## src/rtl/regfile_read_stage_if.sv

```systemverilog
// regfile_read_stage_if: decode-slot handshake, operand sources and the D->E register outputs.
// Latency: none; this is a bundle of wires.
// Backpressure: in_ready/load_use_stall travel upstream and stall_in comes in from downstream.
interface regfile_read_stage_if #(
  parameter int W = 32
);
  // Decode slot
  logic         in_valid;
  logic         in_ready;
  logic [3:0]   icode;
  logic [3:0]   srcA;
  logic [3:0]   srcB;
  logic [3:0]   dstE;
  logic [3:0]   dstM;
  logic [W-1:0] valC;
  // Register file contents
  logic [W-1:0] r0;
  logic [W-1:0] r1;
  logic [W-1:0] r2;
  logic [W-1:0] r3;
  logic [W-1:0] r4;
  logic [W-1:0] r5;
  // In-flight results from later stages
  logic [3:0]   e_dstE;
  logic [W-1:0] e_valE;
  logic [3:0]   M_dstM;
  logic [W-1:0] m_valM;
  logic [3:0]   M_dstE;
  logic [W-1:0] M_valE;
  logic [3:0]   W_dstM;
  logic [W-1:0] W_valM;
  logic [3:0]   W_dstE;
  logic [W-1:0] W_valE;
  // Downstream freeze
  logic         stall_in;
  // D->E pipeline register
  logic         E_valid;
  logic [3:0]   E_icode;
  logic [W-1:0] E_valA;
  logic [W-1:0] E_valB;
  logic [W-1:0] E_valC;
  logic [3:0]   E_srcA;
  logic [3:0]   E_srcB;
  logic [3:0]   E_dstE;
  logic [3:0]   E_dstM;
  logic         load_use_stall;

  modport master (
    output in_valid, icode, srcA, srcB, dstE, dstM, valC,
    output r0, r1, r2, r3, r4, r5,
    output e_dstE, e_valE, M_dstM, m_valM, M_dstE, M_valE,
    output W_dstM, W_valM, W_dstE, W_valE, stall_in,
    input  in_ready, load_use_stall,
    input  E_valid, E_icode, E_valA, E_valB, E_valC, E_srcA, E_srcB, E_dstE, E_dstM
  );

  modport slave (
    input  in_valid, icode, srcA, srcB, dstE, dstM, valC,
    input  r0, r1, r2, r3, r4, r5,
    input  e_dstE, e_valE, M_dstM, m_valM, M_dstE, M_valE,
    input  W_dstM, W_valM, W_dstE, W_valE, stall_in,
    output in_ready, load_use_stall,
    output E_valid, E_icode, E_valA, E_valB, E_valC, E_srcA, E_srcB, E_dstE, E_dstM
  );
endinterface

```

## src/rtl/regfile_read_stage.sv

```systemverilog
// regfile_read_stage: selects operands (register file or forwarded results) and loads the D->E register.
// Latency: one cycle from acceptance to E_*; in_ready and load_use_stall are combinational.
// Backpressure: stall_in freezes E; a hazard drops in_ready and loads a bubble so decode re-presents.
// Build option REGREAD_FORWARD_EN: when defined, forwarding plus a single-cycle load-use stall;
// when undefined, operands come only from the register file and the stage stalls while any
// in-flight write still targets a source register.
module regfile_read_stage #(
  parameter int         W     = 32,
  parameter logic [3:0] RNONE = 4'hF
) (
  input logic clock,
  input logic reset,
  regfile_read_stage_if.slave bus
);
  localparam logic [3:0] INOP = 4'h1;

  typedef struct packed {
    logic         valid;
    logic [3:0]   icode;
    logic [3:0]   srcA;
    logic [3:0]   srcB;
    logic [3:0]   dstE;
    logic [3:0]   dstM;
    logic [W-1:0] valA;
    logic [W-1:0] valB;
    logic [W-1:0] valC;
  } ereg_t;

  localparam ereg_t BUBBLE = '{valid: 1'b0, icode: INOP, srcA: RNONE, srcB: RNONE,
                               dstE: RNONE, dstM: RNONE, valA: '0, valB: '0, valC: '0};

  ereg_t        e_q;
  ereg_t        e_d;
  logic [W-1:0] rf [0:7];
  logic [W-1:0] rf_a;
  logic [W-1:0] rf_b;
  logic [W-1:0] val_a;
  logic [W-1:0] val_b;
  logic         lus;

  // A source matches a destination only when it names a real register.
  function automatic logic hit(input logic [3:0] src, input logic [3:0] dst);
    return (src != RNONE) && (src == dst);
  endfunction

  // IDs 6-7 read as zero; IDs 8-15 are rejected before indexing.
  assign rf[0] = bus.r0;
  assign rf[1] = bus.r1;
  assign rf[2] = bus.r2;
  assign rf[3] = bus.r3;
  assign rf[4] = bus.r4;
  assign rf[5] = bus.r5;
  assign rf[6] = '0;
  assign rf[7] = '0;

  assign rf_a = (bus.srcA <= 4'd5) ? rf[bus.srcA[2:0]] : '0;
  assign rf_b = (bus.srcB <= 4'd5) ? rf[bus.srcB[2:0]] : '0;

`ifdef REGREAD_FORWARD_EN
  // Slot 0 is the highest priority: e_dstE, M_dstM, M_dstE, W_dstM, W_dstE.
  logic [5*4-1:0] fwd_ids;
  logic [5*W-1:0] fwd_vals;

  assign fwd_ids  = {bus.W_dstE, bus.W_dstM, bus.M_dstE, bus.M_dstM, bus.e_dstE};
  assign fwd_vals = {bus.W_valE, bus.W_valM, bus.M_valE, bus.m_valM, bus.e_valE};

  // Walk from lowest to highest priority so the first match in priority order wins.
  function automatic logic [W-1:0] pick(input logic [3:0] src, input logic [W-1:0] rfv,
                                        input logic [5*4-1:0] ids, input logic [5*W-1:0] vals);
    logic [W-1:0] r;
    r = rfv;
    for (int i = 4; i >= 0; i--) begin
      if (hit(src, ids[i*4 +: 4])) r = vals[i*W +: W];
    end
    return r;
  endfunction

  assign val_a = pick(bus.srcA, rf_a, fwd_ids, fwd_vals);
  assign val_b = pick(bus.srcB, rf_b, fwd_ids, fwd_vals);

  // Only a load sitting in E cannot be forwarded yet; one bubble lets it reach M.
  assign lus = bus.in_valid && e_q.valid && (e_q.dstM != RNONE) &&
               ((e_q.dstM == bus.srcA) || (e_q.dstM == bus.srcB));
`else
  logic [6*4-1:0] pend_ids;
  logic           unused_fwd;

  // Every pending writer, with E slots masked by E_valid.
  assign pend_ids = {bus.W_dstM, bus.W_dstE, bus.M_dstM, bus.M_dstE,
                     e_q.valid ? e_q.dstM : RNONE, e_q.valid ? e_q.dstE : RNONE};

  function automatic logic any_hit(input logic [3:0] src, input logic [6*4-1:0] ids);
    logic h;
    h = 1'b0;
    for (int i = 0; i < 6; i++) begin
      if (hit(src, ids[i*4 +: 4])) h = 1'b1;
    end
    return h;
  endfunction

  assign val_a = rf_a;
  assign val_b = rf_b;
  assign lus   = bus.in_valid && (any_hit(bus.srcA, pend_ids) || any_hit(bus.srcB, pend_ids));

  // Forwarded values have no consumer without the bypass network.
  assign unused_fwd = ^{bus.e_dstE, bus.e_valE, bus.m_valM, bus.M_valE, bus.W_valM, bus.W_valE};
`endif

  assign bus.load_use_stall = lus;
  assign bus.in_ready       = !bus.stall_in && !lus;

  // Next E contents: freeze, bubble on hazard, load on valid, bubble when idle.
  always_comb begin
    e_d = e_q;
    if (bus.stall_in) begin
      e_d = e_q;
    end else if (lus) begin
      e_d = BUBBLE;
    end else if (bus.in_valid) begin
      e_d.valid = 1'b1;
      e_d.icode = bus.icode;
      e_d.srcA  = bus.srcA;
      e_d.srcB  = bus.srcB;
      e_d.dstE  = bus.dstE;
      e_d.dstM  = bus.dstM;
      e_d.valA  = val_a;
      e_d.valB  = val_b;
      e_d.valC  = bus.valC;
    end else begin
      e_d = BUBBLE;
    end
  end

  // E register; reset loads a NOP bubble immediately.
  always_ff @(posedge clock or posedge reset) begin
    if (reset) e_q <= BUBBLE;
    else       e_q <= e_d;
  end

  assign bus.E_valid = e_q.valid;
  assign bus.E_icode = e_q.icode;
  assign bus.E_srcA  = e_q.srcA;
  assign bus.E_srcB  = e_q.srcB;
  assign bus.E_dstE  = e_q.dstE;
  assign bus.E_dstM  = e_q.dstM;
  assign bus.E_valA  = e_q.valA;
  assign bus.E_valB  = e_q.valB;
  assign bus.E_valC  = e_q.valC;
endmodule

```

## src/flat_wrapper.sv

```systemverilog
// flat-port wrapper written by rule: the top's interface ports become plain ports
module regfile_read_stage_flat 
#(
  parameter int         W     = 32,
  parameter logic [3:0] RNONE = 4'hF
)
  (clock, reset, bus_in_valid, bus_icode, bus_srcA, bus_srcB, bus_dstE, bus_dstM, bus_valC, bus_r0, bus_r1, bus_r2, bus_r3, bus_r4, bus_r5, bus_e_dstE, bus_e_valE, bus_M_dstM, bus_m_valM, bus_M_dstE, bus_M_valE, bus_W_dstM, bus_W_valM, bus_W_dstE, bus_W_valE, bus_stall_in, bus_in_ready, bus_load_use_stall, bus_E_valid, bus_E_icode, bus_E_valA, bus_E_valB, bus_E_valC, bus_E_srcA, bus_E_srcB, bus_E_dstE, bus_E_dstM);
  regfile_read_stage_if #(.W(W)) bus_i ();
  input logic clock;
  input logic reset;
  input wire logic [$bits(bus_i.in_valid)-1:0] bus_in_valid;
  input wire logic [$bits(bus_i.icode)-1:0] bus_icode;
  input wire logic [$bits(bus_i.srcA)-1:0] bus_srcA;
  input wire logic [$bits(bus_i.srcB)-1:0] bus_srcB;
  input wire logic [$bits(bus_i.dstE)-1:0] bus_dstE;
  input wire logic [$bits(bus_i.dstM)-1:0] bus_dstM;
  input wire logic [$bits(bus_i.valC)-1:0] bus_valC;
  input wire logic [$bits(bus_i.r0)-1:0] bus_r0;
  input wire logic [$bits(bus_i.r1)-1:0] bus_r1;
  input wire logic [$bits(bus_i.r2)-1:0] bus_r2;
  input wire logic [$bits(bus_i.r3)-1:0] bus_r3;
  input wire logic [$bits(bus_i.r4)-1:0] bus_r4;
  input wire logic [$bits(bus_i.r5)-1:0] bus_r5;
  input wire logic [$bits(bus_i.e_dstE)-1:0] bus_e_dstE;
  input wire logic [$bits(bus_i.e_valE)-1:0] bus_e_valE;
  input wire logic [$bits(bus_i.M_dstM)-1:0] bus_M_dstM;
  input wire logic [$bits(bus_i.m_valM)-1:0] bus_m_valM;
  input wire logic [$bits(bus_i.M_dstE)-1:0] bus_M_dstE;
  input wire logic [$bits(bus_i.M_valE)-1:0] bus_M_valE;
  input wire logic [$bits(bus_i.W_dstM)-1:0] bus_W_dstM;
  input wire logic [$bits(bus_i.W_valM)-1:0] bus_W_valM;
  input wire logic [$bits(bus_i.W_dstE)-1:0] bus_W_dstE;
  input wire logic [$bits(bus_i.W_valE)-1:0] bus_W_valE;
  input wire logic [$bits(bus_i.stall_in)-1:0] bus_stall_in;
  output wire logic [$bits(bus_i.in_ready)-1:0] bus_in_ready;
  output wire logic [$bits(bus_i.load_use_stall)-1:0] bus_load_use_stall;
  output wire logic [$bits(bus_i.E_valid)-1:0] bus_E_valid;
  output wire logic [$bits(bus_i.E_icode)-1:0] bus_E_icode;
  output wire logic [$bits(bus_i.E_valA)-1:0] bus_E_valA;
  output wire logic [$bits(bus_i.E_valB)-1:0] bus_E_valB;
  output wire logic [$bits(bus_i.E_valC)-1:0] bus_E_valC;
  output wire logic [$bits(bus_i.E_srcA)-1:0] bus_E_srcA;
  output wire logic [$bits(bus_i.E_srcB)-1:0] bus_E_srcB;
  output wire logic [$bits(bus_i.E_dstE)-1:0] bus_E_dstE;
  output wire logic [$bits(bus_i.E_dstM)-1:0] bus_E_dstM;
  assign bus_i.in_valid = bus_in_valid;
  assign bus_i.icode = bus_icode;
  assign bus_i.srcA = bus_srcA;
  assign bus_i.srcB = bus_srcB;
  assign bus_i.dstE = bus_dstE;
  assign bus_i.dstM = bus_dstM;
  assign bus_i.valC = bus_valC;
  assign bus_i.r0 = bus_r0;
  assign bus_i.r1 = bus_r1;
  assign bus_i.r2 = bus_r2;
  assign bus_i.r3 = bus_r3;
  assign bus_i.r4 = bus_r4;
  assign bus_i.r5 = bus_r5;
  assign bus_i.e_dstE = bus_e_dstE;
  assign bus_i.e_valE = bus_e_valE;
  assign bus_i.M_dstM = bus_M_dstM;
  assign bus_i.m_valM = bus_m_valM;
  assign bus_i.M_dstE = bus_M_dstE;
  assign bus_i.M_valE = bus_M_valE;
  assign bus_i.W_dstM = bus_W_dstM;
  assign bus_i.W_valM = bus_W_valM;
  assign bus_i.W_dstE = bus_W_dstE;
  assign bus_i.W_valE = bus_W_valE;
  assign bus_i.stall_in = bus_stall_in;
  assign bus_in_ready = bus_i.in_ready;
  assign bus_load_use_stall = bus_i.load_use_stall;
  assign bus_E_valid = bus_i.E_valid;
  assign bus_E_icode = bus_i.E_icode;
  assign bus_E_valA = bus_i.E_valA;
  assign bus_E_valB = bus_i.E_valB;
  assign bus_E_valC = bus_i.E_valC;
  assign bus_E_srcA = bus_i.E_srcA;
  assign bus_E_srcB = bus_i.E_srcB;
  assign bus_E_dstE = bus_i.E_dstE;
  assign bus_E_dstM = bus_i.E_dstM;
  regfile_read_stage #(.W(W), .RNONE(RNONE)) u_core (.clock(clock), .reset(reset), .bus(bus_i));
endmodule
```

## config.mk

```make
export PLATFORM = ihp-sg13g2
export DESIGN_NAME = regfile_read_stage_flat
export DESIGN_NICKNAME = d
export VERILOG_FILES = /design/src/rtl/regfile_read_stage_if.sv /design/src/rtl/regfile_read_stage.sv /design/src/flat_wrapper.sv
export SDC_FILE = /design/constraint.sdc
export NUM_CORES = 1
export LEC_CHECK = 0
export ABC_AREA = 1
export ABC_CLOCK_PERIOD_IN_PS = 2300
export BUFFER_PORTS_ARGS = -buffer_cell sg13g2_buf_2
export CORE_MARGIN = 24
export CORE_UTILIZATION = 44
export CTS_CLUSTER_DIAMETER = 50
export CTS_CLUSTER_SIZE = 7
export DETAILED_ROUTE_END_ITERATION = 10
export PLACE_DENSITY = 0.81
export RECOVER_POWER = 50
export SETUP_SLACK_MARGIN = 0.05
export SLEW_MARGIN = 20
export SYNTH_ARGS = -nofsm -noshare
export SYNTH_HDL_FRONTEND = slang
export SYNTH_SLANG_ARGS = --single-unit
```

## constraint.sdc

```tcl
create_clock -name clock -period 2.3 [get_ports clock]
set_clock_uncertainty 0.05 [all_clocks]
set_input_delay 0.23 -clock clock [delete_from_list [all_inputs] [get_ports clock]]
set_output_delay 0.23 -clock clock [all_outputs]
set_load 0.01 [all_outputs]
```

==> load_flow_metrics.sql <==
INSERT INTO impl_metrics (metric_group, metric, value, unit) VALUES
('timing', 'fin_crit_sh', '87.0', '%'),
('final_layout', 'post_route_cells_drive_above_1_share', '21.1', '%'),
('clocking', 'cts_tree', 'built', ''),
('setup_path', 'startpoint_type', 'flop', ''),
('grt', 'globalRoute.busiestLayer', 'Metal2', ''),
('grt', 'grt.overflow.total', '0', ''),
('timing', 'max_slew_vio_count', '0', ''),
('drt', 'detailedRoute.firstPassIterationCount', '5', ''),
('min_path', 'hold_path.class', 'primary input to flop', ''),
('power_and_ir_drop', 'power.leakage', '1.12', 'uW'),
('grt', 'metal3_usage', '22.9', '%'),
('floorplan', 'die_x_extent', '244', 'um'),
('status', 'violations', 'max-fanout violations', ''),
('drt', 'route.vias.total', '12000', ''),
('floorplan', 'number_of_core_rows', '51', ''),
('final_layout', 'final.fill_count', '1991', ''),
('synthesis', 'syn_area', '16900', 'um2'),
('power_and_ir_drop', 'power_switching_share', '23.3', '%'),
('power_and_ir_drop', 'vdd_ir_drop_max', '14.6', 'mV'),
('setup_path', 'critical_path_arrival', '1.72', 'ns'),
('power_and_ir_drop', 'p_int', '5560', 'uW'),
('power_and_ir_drop', 'power_switching', '1690', 'uW'),
('synthesis', 'ys.flop_type', 'sg13g2_dfrbpq_1', ''),
('power_and_ir_drop', 'power.combinational.fraction', '17.7', '%'),
('floorplan', 'initial_utilization', '44.7', '%'),
('setup_path', 'critical_setup_path_class', 'flop to output port', ''),
('timing', 'tightest_slew', '0.596', 'ns'),
('timing', 'maxSlewHeadroom', '76.2', '%'),
('final_layout', 'n_antenna_cell', '0', ''),
('setup_path', 'cp.required', '2.02', 'ns'),
('synthesis', 'synthTopCellsByCount', '258 x sg13g2_nand2_1, 206 x sg13g2_a21oi_1, 196 x sg13g2_o21ai_1, 129 x sg13g2_inv_1, 117 x sg13g2_dfrbpq_1', ''),
('synthesis', 'syn_nets', '1780', ''),
('floorplan', 'ios', '547', ''),
('final_layout', 'syn2layout_area_growth', '34.0', '%'),
('power_and_ir_drop', 'post_layout_total_power', '7250', 'uW'),
('place', 'gpl.final_weighted_congestion', '0.624', ''),
('grt', 'global_route_usage_over_all_layers', '13.1', '%'),
('floorplan', 'well_tap_count', '0', ''),
('clocking', 'clock_sink_count', '117', ''),
('job', 'timing.max_cap.violations', '0', ''),
('synthesis', 'synth_seq_cells', '117', ''),
('floorplan', 'chipHeight', '244', 'um'),
('clocking', 'clock_tree_root_driver_cell', 'sg13g2_buf_8', ''),
('grt', 'grtUsagemetal4', '1.07', '%'),
('timing', 'drv_fanout', '1', ''),
('synthesis', 'synth_top_area_share', '33.9', '%'),
('timing', 'final_hold_violating_endpoints', '0', ''),
('timing', 'finalCriticalPeriod', '2.00', 'ns'),
('synthesis', 'most_used_standard_cell_by_instance_count_after_synthesis', 'sg13g2_nand2_1', ''),
('timing', 'total_of_endpoints_with_negative_setup_slack_in_the_final_report', '0', ''),
('clocking', 'worst_skew_pair.late_latency', '0.37', 'ns'),
('place', 'port_buffers', '382', ''),
('place', 'preCtsSetupSlack', '0.402', 'ns'),
('synthesis', 'synthTopCellsByArea', 'sg13g2_dfrbpq_1 34%, sg13g2_nand2_1 11%, sg13g2_a21oi_1 11%, sg13g2_o21ai_1 11%, sg13g2_nand4_1 7.4%', ''),
('synthesis', 'yosys.area.top_type', 'sg13g2_dfrbpq_1', ''),
('clocking', 'post_cts.resized_instances', '0', ''),
('power_and_ir_drop', 'pwr-share-clk', '40.6', '%'),
('setup_path', 'crit_path_end_kind', 'output port', ''),
('drt', 'drt-wirelength-per-cell', '31.8', 'um'),
('drt', 'drt_drc_violations_left', '0', ''),
('timing', 'post-route-worst-setup-slack', '0.299', 'ns'),
('floorplan', 'core', '37800', 'um2'),
('status', 'status', 'complete, but fails checks', ''),
('synthesis', 'ys_seq_area_share', '33.9', '%'),
('grt', 'grt_start_max_net_pins', '17', ''),
('synthesis', 'ys_warn_count', '1', ''),
('clocking', 'cts.reportedPaths.clkPinSlew', '0.03', 'ns'),
('clocking', 'cts_buf_count', '49', ''),
('drt', 'postRouteAntennaNets', '0', ''),
('clocking', 'maximum_clock_path_buffer_count', '3', ''),
('synthesis', 'syn-mean-instance-area', '12.5', 'um2');
==> sequential cells by signal, indices dropped and copies added, names as in the netlist <==
register and flops:
u_core.bus.E_valA 32, u_core.bus.E_valB 32, u_core.bus.E_valC 32, u_core.bus.E_dstE 4
u_core.bus.E_dstM 4, u_core.bus.E_icode 4, u_core.bus.E_srcA 4, u_core.bus.E_srcB 4
u_core.bus.E_valid 1
==> stage by stage <==
stage	utilization, %	hold WS, ns	cells	area (um2)
detailed placement	54.2	0.233	1812	20500
finish	60.0	0.0643	1918	22600
global route	60.0	0.0667	1918	22600
global placement	54.2	0.231	1812	20500
floorplan	-	0.221	1352	16900
CTS	60.2	0.0546	1916	22700
==> critical path: stages (launching register included) <==
cell,delay (ns)
sg13g2_dfrbpq_1,0.21
sg13g2_buf_1,0.16
sg13g2_nand2_1,0.14
sg13g2_xnor2_1,0.10
sg13g2_nor2_1,0.06
sg13g2_nand2_1,0.05
sg13g2_nand2_1,0.06
sg13g2_nor2_2,0.07
sg13g2_nor2_2,0.04
sg13g2_nor2_2,0.12
sg13g2_buf_8,0.13
sg13g2_nor2b_1,0.06
sg13g2_nor2_1,0.06
sg13g2_buf_2,0.10
==> metal layers <==
metal,wire [um],vias to the layer above
Metal5,118,-
Metal4,4620,15
Metal3,30000,652
Metal2,26300,5594
Metal1,-,5759
==> power groups by stage <==
| stage | combinational, uW | clock, uW | sequential, uW |
|---|---|---|---|
| after floorplan | 770 | 0 | 3060 |
| after global placement | 1180 | 0 | 3040 |
| after detailed placement | 1210 | 0 | 3040 |
| after CTS | 1270 | 2940 | 3020 |
| after global routing | 1400 | 3070 | 3040 |
| final | 1290 | 2940 | 3030 |
==> cell usage in the layout, fill, tap and decap left out, drive strengths merged, types with 3 or more instances in the layout <==
master / Yosys / layout
nor2: 78 / 78
nand2b: 15 / 15
dfrbpq: 117 / 117
o21ai: 196 / 196
a21o: 49 / 49
nand4: 115 / 115
xnor2: 48 / 48
nand3: 3 / 3
buf: 127 / 638
nand2: 260 / 260
dlygate4sd3: 0 / 44
inv: 135 / 146
a21oi: 206 / 206
==> worst paths after layout <==
check                                            from                    end  depth (start not counted)  slack, ns
min in group asynchronous                       reset   u_core.bus.E_valB[0]                          2       0.21
worst max-delay path               u_core.bus.E_valid           bus_in_ready                         13       0.30
worst max register to register     u_core.bus.E_valid  u_core.bus.E_valC[28]                         14       0.48
worst min register to register  u_core.bus.E_valB[30]  u_core.bus.E_valB[30]                          2       0.24
worst min-delay path                     bus_in_valid   u_core.bus.E_srcB[3]                          3       0.06
max in group asynchronous                       reset  u_core.bus.E_valC[17]                          5       1.31
==> timing repair <==
item                       in CTS  in global routing
setup buffers                   0                  2
setup endpoints to repair       0                  1
hold buffers                   44                  0
hold endpoints to repair       44                  0
==> logic make-up after synthesis <==
group / synth area share [%]
AND/OR/NAND/NOR: 23.3
flip-flops: 33.9
XOR/XNOR: 4.12
AO/OA/AOI/OAI: 25.3
buffers and inverters: 13.4
==> area by class of cell <==
cell class                      count  area, um2  share of cell area [%]
Clock buffer                       49       1500                    6.64
Clock inverter                     11       59.9                   0.264
Inverter                          135        771                    3.41
Multi-Input combinational cell    973       8900                    39.3
Timing Repair Buffer              633       5670                    25.1
Sequential cell                   117       5730                    25.3
Power figures use the tool's default switching activity.
